**config.mk**
```make
export PLATFORM = asap7
export DESIGN_NAME = regfile_wb_queue_flat
export DESIGN_NICKNAME = d
export VERILOG_FILES = /design/src/rtl/regfile_wb_queue_if.sv /design/src/rtl/regfile_wb_queue.sv /design/src/flat_wrapper.sv
export SDC_FILE = /design/constraint.sdc
export NUM_CORES = 1
export LEC_CHECK = 0
export BUFFER_PORTS_ARGS = -buffer_cell BUFx4_ASAP7_75t_R
export CAP_MARGIN = 0
export CORE_MARGIN = 1
export CORE_UTILIZATION = 50
export CORNER = TC
export DETAILED_ROUTE_END_ITERATION = 8
export PLACE_DENSITY = 0.71
export SETUP_SLACK_MARGIN = 30.0
export SLEW_MARGIN = 25
export SYNTH_ARGS = -nofsm -noshare
export SYNTH_HDL_FRONTEND = slang
export SYNTH_SLANG_ARGS = --single-unit
```
**constraint.sdc**
```tcl
# times in ps, capacitances in fF
create_clock -name i_clk -period 945 [get_ports i_clk]
set_input_delay 236.25 -clock i_clk [delete_from_list [all_inputs] [get_ports i_clk]]
set_output_delay 236.25 -clock i_clk [all_outputs]
set_load 0.5 [all_outputs]
```
**src/rtl/regfile_wb_queue_if.sv**
```systemverilog
// Bundle of producer requests, register-file write port, status and bypass lookup
// signals for the write-back queue.
interface regfile_wb_queue_if;
  logic        alu_valid;
  logic [4:0]  alu_rd;
  logic [31:0] alu_data;
  logic        ld_valid;
  logic [4:0]  ld_rd;
  logic [31:0] ld_data;
  logic        stall;
  logic        overflow;
  logic        WE_reg;
  logic [4:0]  RD;
  logic [31:0] WR;
  logic [4:0]  RS1;
  logic [4:0]  RS2;
  logic        fwd1_hit;
  logic        fwd2_hit;
  logic [31:0] fwd1_data;
  logic [31:0] fwd2_data;

  modport master (
    output alu_valid, alu_rd, alu_data, ld_valid, ld_rd, ld_data, RS1, RS2,
    input  stall, overflow, WE_reg, RD, WR, fwd1_hit, fwd2_hit, fwd1_data, fwd2_data
  );

  modport slave (
    input  alu_valid, alu_rd, alu_data, ld_valid, ld_rd, ld_data, RS1, RS2,
    output stall, overflow, WE_reg, RD, WR, fwd1_hit, fwd2_hit, fwd1_data, fwd2_data
  );
endinterface

```
**src/rtl/regfile_wb_queue.sv**
```systemverilog
// In-order write-back FIFO merging ALU and load results, draining one register
// write per cycle, with a combinational bypass lookup over pending writes.
module regfile_wb_queue #(
  parameter int DEPTH = 4
) (
  input  logic               i_clk,
  input  logic               i_rst,
  regfile_wb_queue_if.slave  io_bus
);
  localparam int AW = (DEPTH > 1) ? $clog2(DEPTH) : 1;
  localparam int CW = AW + 1;
  localparam logic [CW-1:0] L_DEPTH = CW'(DEPTH);

  logic [4:0]    r_q_rd   [DEPTH];
  logic [31:0]   r_q_data [DEPTH];
  logic [AW-1:0] r_head;
  logic [AW-1:0] r_tail;
  logic [CW-1:0] r_count;
  logic          r_we;
  logic [4:0]    r_rd;
  logic [31:0]   r_wr;
  logic          r_stall;
  logic          r_ovf;

  logic          w_pop;
  logic          w_ld_req;
  logic          w_alu_req;
  logic          w_ld_acc;
  logic          w_alu_acc;
  logic          w_drop;
  logic [CW-1:0] w_free;
  logic [CW-1:0] w_count_nxt;
  logic [AW-1:0] w_alu_slot;
  logic          w_fwd1_hit;
  logic          w_fwd2_hit;
  logic [31:0]   w_fwd1_data;
  logic [31:0]   w_fwd2_data;

  // Later (newer) matches overwrite earlier ones, so the newest pending write wins;
  // the output register is only the fallback.
  function automatic logic [32:0] f_lookup(input logic [4:0] rs);
    logic          hit;
    logic [31:0]   data;
    logic [AW-1:0] idx;
    logic          match;
    hit  = r_we && (r_rd == rs);
    data = hit ? r_wr : 32'd0;
    for (int k = 0; k < DEPTH; k++) begin
      idx   = r_head + AW'(k);
      match = (CW'(k) < r_count) && (r_q_rd[idx] == rs);
      hit   = hit | match;
      data  = match ? r_q_data[idx] : data;
    end
    return (rs == 5'd0) ? 33'd0 : {hit, data};
  endfunction

  // Admission: the load takes the first free slot, the ALU only gets a second one.
  always_comb begin
    w_pop       = (r_count != {CW{1'b0}});
    w_ld_req    = io_bus.ld_valid && (io_bus.ld_rd != 5'd0);
    w_alu_req   = io_bus.alu_valid && (io_bus.alu_rd != 5'd0);
    w_free      = L_DEPTH - r_count + CW'(w_pop);
    w_ld_acc    = w_ld_req && (w_free != {CW{1'b0}});
    w_alu_acc   = w_alu_req && (w_free > CW'(w_ld_acc));
    w_drop      = (w_ld_req && !w_ld_acc) || (w_alu_req && !w_alu_acc);
    w_count_nxt = r_count - CW'(w_pop) + CW'(w_ld_acc) + CW'(w_alu_acc);
    w_alu_slot  = r_tail + AW'(w_ld_acc);
  end

  // Bypass lookup for both decode read ports.
  always_comb begin
    {w_fwd1_hit, w_fwd1_data} = f_lookup(io_bus.RS1);
    {w_fwd2_hit, w_fwd2_data} = f_lookup(io_bus.RS2);
  end

  // Entry storage; contents need no reset since occupancy gates every use.
  always_ff @(posedge i_clk) begin
    if (!i_rst && w_ld_acc) begin
      r_q_rd[r_tail]   <= io_bus.ld_rd;
      r_q_data[r_tail] <= io_bus.ld_data;
    end
    if (!i_rst && w_alu_acc) begin
      r_q_rd[w_alu_slot]   <= io_bus.alu_rd;
      r_q_data[w_alu_slot] <= io_bus.alu_data;
    end
  end

  // Pointers, occupancy, write port and status flags.
  always_ff @(posedge i_clk) begin
    if (i_rst) begin
      r_head  <= {AW{1'b0}};
      r_tail  <= {AW{1'b0}};
      r_count <= {CW{1'b0}};
      r_we    <= 1'b0;
      r_rd    <= 5'd0;
      r_wr    <= 32'd0;
      r_stall <= 1'b0;
      r_ovf   <= 1'b0;
    end else begin
      if (w_pop) begin
        r_we   <= 1'b1;
        r_rd   <= r_q_rd[r_head];
        r_wr   <= r_q_data[r_head];
        r_head <= r_head + AW'(1);
      end else begin
        r_we   <= 1'b0;
      end
      r_tail  <= r_tail + AW'(w_ld_acc) + AW'(w_alu_acc);
      r_count <= w_count_nxt;
      r_stall <= (w_count_nxt > (L_DEPTH - CW'(2)));
      r_ovf   <= r_ovf | w_drop;
    end
  end

  assign io_bus.WE_reg    = r_we;
  assign io_bus.RD        = r_rd;
  assign io_bus.WR        = r_wr;
  assign io_bus.stall     = r_stall;
  assign io_bus.overflow  = r_ovf;
  assign io_bus.fwd1_hit  = w_fwd1_hit;
  assign io_bus.fwd2_hit  = w_fwd2_hit;
  assign io_bus.fwd1_data = w_fwd1_data;
  assign io_bus.fwd2_data = w_fwd2_data;
endmodule

```
**src/flat_wrapper.sv**
```systemverilog
// flat-port wrapper written by rule: the top's interface ports become plain ports
module regfile_wb_queue_flat 
#(
  parameter int DEPTH = 4
)
  (i_clk, i_rst, io_bus_alu_valid, io_bus_alu_rd, io_bus_alu_data, io_bus_ld_valid, io_bus_ld_rd, io_bus_ld_data, io_bus_RS1, io_bus_RS2, io_bus_stall, io_bus_overflow, io_bus_WE_reg, io_bus_RD, io_bus_WR, io_bus_fwd1_hit, io_bus_fwd2_hit, io_bus_fwd1_data, io_bus_fwd2_data);
  regfile_wb_queue_if io_bus_i ();
  input  logic i_clk;
  input  logic i_rst;
  input wire logic [$bits(io_bus_i.alu_valid)-1:0] io_bus_alu_valid;
  input wire logic [$bits(io_bus_i.alu_rd)-1:0] io_bus_alu_rd;
  input wire logic [$bits(io_bus_i.alu_data)-1:0] io_bus_alu_data;
  input wire logic [$bits(io_bus_i.ld_valid)-1:0] io_bus_ld_valid;
  input wire logic [$bits(io_bus_i.ld_rd)-1:0] io_bus_ld_rd;
  input wire logic [$bits(io_bus_i.ld_data)-1:0] io_bus_ld_data;
  input wire logic [$bits(io_bus_i.RS1)-1:0] io_bus_RS1;
  input wire logic [$bits(io_bus_i.RS2)-1:0] io_bus_RS2;
  output wire logic [$bits(io_bus_i.stall)-1:0] io_bus_stall;
  output wire logic [$bits(io_bus_i.overflow)-1:0] io_bus_overflow;
  output wire logic [$bits(io_bus_i.WE_reg)-1:0] io_bus_WE_reg;
  output wire logic [$bits(io_bus_i.RD)-1:0] io_bus_RD;
  output wire logic [$bits(io_bus_i.WR)-1:0] io_bus_WR;
  output wire logic [$bits(io_bus_i.fwd1_hit)-1:0] io_bus_fwd1_hit;
  output wire logic [$bits(io_bus_i.fwd2_hit)-1:0] io_bus_fwd2_hit;
  output wire logic [$bits(io_bus_i.fwd1_data)-1:0] io_bus_fwd1_data;
  output wire logic [$bits(io_bus_i.fwd2_data)-1:0] io_bus_fwd2_data;
  assign io_bus_i.alu_valid = io_bus_alu_valid;
  assign io_bus_i.alu_rd = io_bus_alu_rd;
  assign io_bus_i.alu_data = io_bus_alu_data;
  assign io_bus_i.ld_valid = io_bus_ld_valid;
  assign io_bus_i.ld_rd = io_bus_ld_rd;
  assign io_bus_i.ld_data = io_bus_ld_data;
  assign io_bus_i.RS1 = io_bus_RS1;
  assign io_bus_i.RS2 = io_bus_RS2;
  assign io_bus_stall = io_bus_i.stall;
  assign io_bus_overflow = io_bus_i.overflow;
  assign io_bus_WE_reg = io_bus_i.WE_reg;
  assign io_bus_RD = io_bus_i.RD;
  assign io_bus_WR = io_bus_i.WR;
  assign io_bus_fwd1_hit = io_bus_i.fwd1_hit;
  assign io_bus_fwd2_hit = io_bus_i.fwd2_hit;
  assign io_bus_fwd1_data = io_bus_i.fwd1_data;
  assign io_bus_fwd2_data = io_bus_i.fwd2_data;
  regfile_wb_queue #(.DEPTH(DEPTH)) u_core (.i_clk(i_clk), .i_rst(i_rst), .io_bus(io_bus_i));
endmodule
```
==> results of run 1 <==
## kinds of logic after synthesis
family / count (synthesis)
compound gates: 909
flops: 197
fa+ha+maj: 2
buf+inv: 390
simple gates: 636
xor+xnor: 32
## how the worst min path moves through the flow
stage                           startpoint                endpoint  slack, ps  depth (start not counted)
finish              u_core.io_bus.overflow  u_core.io_bus.overflow         69                          2
global route        u_core.io_bus.overflow  u_core.io_bus.overflow         72                          2
CTS                 u_core.io_bus.overflow  u_core.io_bus.overflow         69                          2
detailed placement  u_core.io_bus.overflow  u_core.io_bus.overflow         68                          2
global placement    u_core.io_bus.overflow  u_core.io_bus.overflow         68                          2
floorplan           u_core.io_bus.overflow  u_core.io_bus.overflow         67                          2
## stage by stage
| stage | instances | hold WS, ps | power [mW] | setup WS, ps |
|---|---|---|---|---|
| global placement | 2329 | 68.3 | 2.00 | 119 |
| floorplan | 2166 | 66.7 | 1.78 | 190 |
| CTS | 2361 | 69.2 | 2.27 | 60.0 |
| global route | 2374 | 72.5 | 2.37 | 38.5 |
| detailed placement | 2329 | 68.0 | 2.02 | 120 |
| finish | 2374 | 69.0 | 2.30 | 73.5 |
## where the power goes
part	internal [mW]	switching (mW)	total, mW
sequential	0.484	0.192	0.677
clock	0.131	0.116	0.247
combinational	0.708	0.669	1.38
total	1.32	0.978	2.30
## worst min-delay path, cell delays in order, from the launching register on
cell and delay [ps]:
DFFHQNx1 49, INVx1 10, OA21x2 23
## area by class of cell
type / instances / area, um2
Fill cell: 2565 / 222
Multi-Input combinational cell: 1579 / 165
Sequential cell: 197 / 57.5
Timing Repair Buffer: 230 / 25.6
Inverter: 172 / 7.57
Clock buffer: 18 / 5.38
Tap cell: 164 / 4.78
Clock inverter: 14 / 3.24
## per-layer routing
layer | up-vias | global-route usage (%) | share of wire, %
M7 | - | 0 | 0
M6 | 0 | 0 | 0.042
M5 | 4 | 3.26 | 3.2
M4 | 251 | 5.94 | 18
M3 | 2348 | 22.9 | 40
M2 | 11300 | 38.1 | 39
M1 | 7906 | - | -
## placed cells by master (no fill, tap or decap), drive strengths merged
cell type and instances:
OA211 314, NAND2 249, BUF 248, AO21 245
NOR2 224, DFFHQN 197, AO221 184, INV 178
OA21 99, OR3 65, AND2 60, AOI21 28
XNOR2 25, OAI21 22, AND3 15, CKINVDC 8
AO22 7, XOR2 7, OR4 6, OR2 6
AO211 6, AND4 5, OR5 3, AO33 2
OA31 2, NOR3 2, MAJ 1, NAND3 1
FA 1
==> qor.csv, run 1 <==
stage,metric,value,unit
flow_run,max_cap_violations,0,
synthesis,synthArstFlopShare,0,%
finish,area_growth,9.03,%
die,die_h,24.2,um
detailed_routing,wl_per_cell,3.01,um
worst_setup_path,worst_setup_path_start_kind,flop,
detailed_routing,vias,21800,
worst_setup_path,worstPathMaxFanout,65,
synthesis,synthCells,2166,
worst_setup_path,crit_start,u_core.r_head[0],
finish,final_layout_size_suffix_gt1_share,35.7,%
power_and_ir_drop,p_leak,249,nW
cts,clk_latency,86,ps
synthesis,synth_xor_xnor_area_share,2.08,%
synthesis,syn-cell-area,247,um2
die,initial_core_util,50.3,%
grt,grt_pass1_vias,17900,
synthesis,yosys.area.top_type,DFFHQNx1,
worst_setup_path,reg2reg_slack,451,ps
die,die_width,24.2,um
synthesis,synthTopCellsByArea,"DFFHQNx1 23%, OA211x2 15%, AO221x1 11%, NAND2x1 8.8%, AO21x1 8.7%",
synthesis,synth_commonest_cells,"314 x OA211x2, 249 x NAND2x1, 245 x AO21x1, 224 x NOR2x1, 197 x DFFHQNx1",
synthesis,synth-seq-area-share,23.2,%
sta,fin_setup_tns,0,ps
detailed_routing,drtIter0Drc,1147,
place,gp_congestion,0.595,
cts,root_buffer,BUFx8,
worst_setup_path,crit_top_cell,OA211x2,
grt,grt.overflow.total,0,
die,coreArea,491,um2
worst_setup_path,arrival,635,ps
worst_setup_path,path_class,reg -> out,
finish,fin_nets,2286,
worst_setup_path,crit_end,io_bus_fwd2_data[4],
detailed_routing,drt-pass1-iter-count,5,
synthesis,ys_types,33,
synthesis,syn_nets,2255,
sta,skew,10.9,ps
synthesis,yosysMostFrequentCell,OA211x2,
worst_setup_path,worstPathRequired,709,ps
synthesis,synth_comb_area_leader,compound AO/OA/AOI/OAI gates,
die,num_rows,82,
detailed_routing,wl_m3,2840,um
sta,rsz0062_at_grt,false,
sta,hold_viol,0,
finish,diodes,0,
detailed_routing,drc,0,
sta,slew_headroom,10.3,%
place,hpwl,5110,um
grt,grt_usage,14.2,%
detailed_routing,wl_m4,1320,um
sta,maxSlewViolCount,0,
power_and_ir_drop,p_per_area,8540,nW/um2
cts,htree_levels,4,
worst_setup_path,end_kind,output port,
cts,cts_buffer_depth,2,
synthesis,yosysWarnings,1,
die,ios,194,
worst_setup_path,cpMaxStageDelayCell,DFFHQNx3,
place,numPortBuffers,193,
grt,grt_first_pass_wirelength,10400,um
cts,cts_tree,built,
synthesis,synth_adder_area_share,0.136,%
synthesis,ys.flop_type,DFFHQNx1,
finish,postLayoutCellArea,270,um2
synthesis,synth_compound_area_share,42.0,%
worst_setup_path,critPathMaxStageDelay,138,ps
worst_setup_path,crit_buf_inv,1,
place,dpl_cell_area,257,um2
sta,tightestPinTransition,287,ps
cts,holdBufCountCts,0,
run_status,status,"finished, final reports clean",
die,fp.dieArea,587,um2
sta,min_period,871,ps
worst_setup_path,cpLargestDelayFamily,compound AO/OA/AOI/OAI gates,
sta,fmax,1150,MHz
synthesis,synth.avg_cell_area,0.114,um2
grt,grt_max_degree,175,
cts,cts_num_sinks,197,
cts,cts_setup_buffers,0,
detailed_routing,drt-total-wl,7150,um
sta,finalCritPeriodShare,92.2,%
worst_setup_path,r2r-start,u_core.r_count[2],
detailed_routing,wl_m2,2760,um
worst_setup_path,crit_chain,"OA211x2, OR3x1, AO21x1, OR4x1, OA211x2, OA211x2, BUFx4",
power_and_ir_drop,max-vdd-ir-drop,3.01,mV
finish,utilization,54.9,%
finish,top_register,u_core.r_q_data,
worst_setup_path,r2r-end,u_core.r_q_data[2][16],
worst_setup_path,r2r_cells,10,
cts,clk_pin_slew_worst_paths,15,ps
synthesis,synth-simple-area-share,22.7,%
detailed_routing,antenna_left,0,
worst_setup_path,cp.depth,7,
finish,largest_register_ffs,128,
sta,setup_viol,0,
cts,cts_inserted_buffers,17,
synthesis,ys_ff_latch,197,
synthesis,synth.top_cell.area_share,23.2,%
detailed_routing,vias_per_cell,9.20,
cts,cts_resized,0,
hold_path,hold_path_class,reg -> reg,
No activity file was read; power rests on OpenSTA's default activity.
==> run 2, diff against run 1 <==
- REMOVE_ABC_BUFFERS: default -> 1
==> qor.csv, run 2 (same netlist as run 1, synthesis figures left out) <==
stage,metric,value,unit,change
sta,slew_headroom,35.4,%,+25 points
finish,diodes,0,,unchanged
cts,clk_latency,82,ps,-4 ps
finish,mostFrequentLayoutCells,"314 x OA211x2, 249 x NAND2x1, 245 x AO21x1",,
finish,final.fill_count,2581,,+0.62%
place,numPortBuffers,193,,unchanged
power_and_ir_drop,p_leak,259,nW,+4.0%
sta,maxSlewViolCount,0,,unchanged
finish,ff_latch_area,57.5,um2,about the same
finish,top_register,u_core.r_q_data,,
worst_setup_path,worst_setup_path_start_kind,flop,,
flow_run,max_cap_violations,0,,unchanged
sta,fin_setup_tns,0,ps,unchanged
die,die_h,24.2,um,unchanged
cts,cts_tree,built,,
grt,grt_usage,14.2,%,about the same
sta,rsz0062_at_grt,false,,
grt,grt.overflow.total,0,,unchanged
die,die_width,24.2,um,unchanged
cts,cts_buffer_depth,2,,unchanged
finish,multi_input_area,165,um2,unchanged
die,ios,194,,unchanged
cts,cts_resized,0,,unchanged
grt,grtUsagem4,3.76,%,-2.2 points
power_and_ir_drop,p_total,2.31,mW,+0.36%
worst_setup_path,path_class,reg -> out,,
sta,worst_hold_slack,69.4,ps,+0.391 ps
sta,tightestPinTransition,207,ps,-80.4 ps
place,gp_congestion,0.613,,+3.1%
detailed_routing,drt-total-wl,7160,um,about the same
worst_setup_path,worstPathMaxFanout,37,,-43%
sta,setup_viol,0,,unchanged
die,initial_core_util,50.3,%,unchanged
worst_setup_path,end_kind,output port,,
grt,grt_pass1_vias,18900,,+5.8%
cts,root_buffer,BUFx8,,
sta,skew,6.53,ps,-4.36 ps
finish,fin_nets,2301,,+0.66%
place,dpl_worst_slack,115,ps,-4.79 ps
detailed_routing,antenna_left,0,,unchanged
cts,holdBufCountCts,0,,unchanged
hold_path,hold_path_class,reg -> reg,,
sta,setup_ws,50.5,ps,-23.0 ps
power_and_ir_drop,max-vdd-ir-drop,2.78,mV,-7.7%
die,fp.dieArea,587,um2,unchanged
sta,min_period,895,ps,+23.0 ps
detailed_routing,drc,0,,unchanged
finish,largest_register_ffs,128,,unchanged
grt,grt_first_pass_wirelength,10500,um,+0.43%
worst_setup_path,arrival,658,ps,+23 ps
power_and_ir_drop,p_per_area,8470,nW/um2,-0.77%
cts,htree_levels,4,,unchanged
cts,cts_setup_buffers,0,,unchanged
detailed_routing,drt-pass1-iter-count,5,,unchanged
grt,m2_usage,31.5,%,-6.6 points
detailed_routing,wl_per_cell,2.99,um,-0.60%
detailed_routing,vias_per_cell,9.05,,-1.6%
cts,cts_inserted_buffers,17,,unchanged
run_status,status,"finished, final reports clean",,
grt,top_usage_layer,M2,,
worst_setup_path,worstPathRequired,709,ps,about the same
finish,area_growth,10.3,%,
die,num_rows,82,,unchanged
detailed_routing,vias,21600,,-0.94%
die,coreArea,491,um2,unchanged
sta,fmax,1120,MHz,-2.6%
grt,grt_max_degree,179,,+2.3%
place,hpwl,4730,um,-7.4%
grt,use_m3,30.0,%,+7.1 points
sta,hold_viol,0,,unchanged
sta,finalCritPeriodShare,94.7,%,+2.4 points
finish,final_layout_size_suffix_gt1_share,36.3,%,+0.57 points
cts,cts_num_sinks,197,,unchanged
detailed_routing,drtIter0Drc,894,,-22%
finish,layout_commonest_cell,OA211x2,,
cts,clk_pin_slew_worst_paths,15,ps,about the same
run 2: report_power, final:
| part | internal [mW] | switching [mW] |
|---|---|---|
| clock network | 0.170 | 0.110 |
| logic | 0.725 | 0.648 |
| registers | 0.484 | 0.172 |
run 2: layer usage:
layer  wire, um  vias up  part of all wire (%)
M7            0        -                     0
M6            1        0                 0.014
M5          219        6                   3.1
M4         1000      227                    14
M3         3550     1783                    50
M2         2380    11700                    33
M1            -     7936                     -
run 2: worst paths after layout:
| path | cells after the start | slack, ps | to | startpoint |
|---|---|---|---|---|
| max | 9 | 50 | io_bus_fwd2_data[17] | u_core.r_head[1] |
| min | 2 | 69 | u_core.io_bus.overflow | u_core.io_bus.overflow |
| max reg2reg | 11 | 406 | u_core.r_q_data[0][8] | u_core.r_count[2] |
| min reg2reg | 2 | 69 | u_core.io_bus.overflow | u_core.io_bus.overflow |
run 2: final cells by class:
type	instances	area share [%]
inverters	172	2.79
clock buffers	23	2.66
repair buffers	245	10.6
flip-flops and latches	197	21.1
multi-input cells	1579	60.7
clock inverters	9	0.396
well taps	164	1.75
run 2: critical path: stages, from the launching register on:
cell,delay (ps)
DFFHQNx3,107
INVx3,63
OA211x2,70
OR3x1,31
AO22x1,34
OR4x1,87
BUFx3,56
OA211x2,45
OA211x2,36
BUFx4,28
run 2: per-stage QoR:
step	utilization [%]	cells	cell area [um2]
after floorplan	-	1948	230
after global routing	55.5	2389	273
after global placement	52.5	2333	258
after CTS	54.6	2375	269
after detailed placement	52.9	2343	260
final	55.5	2389	273
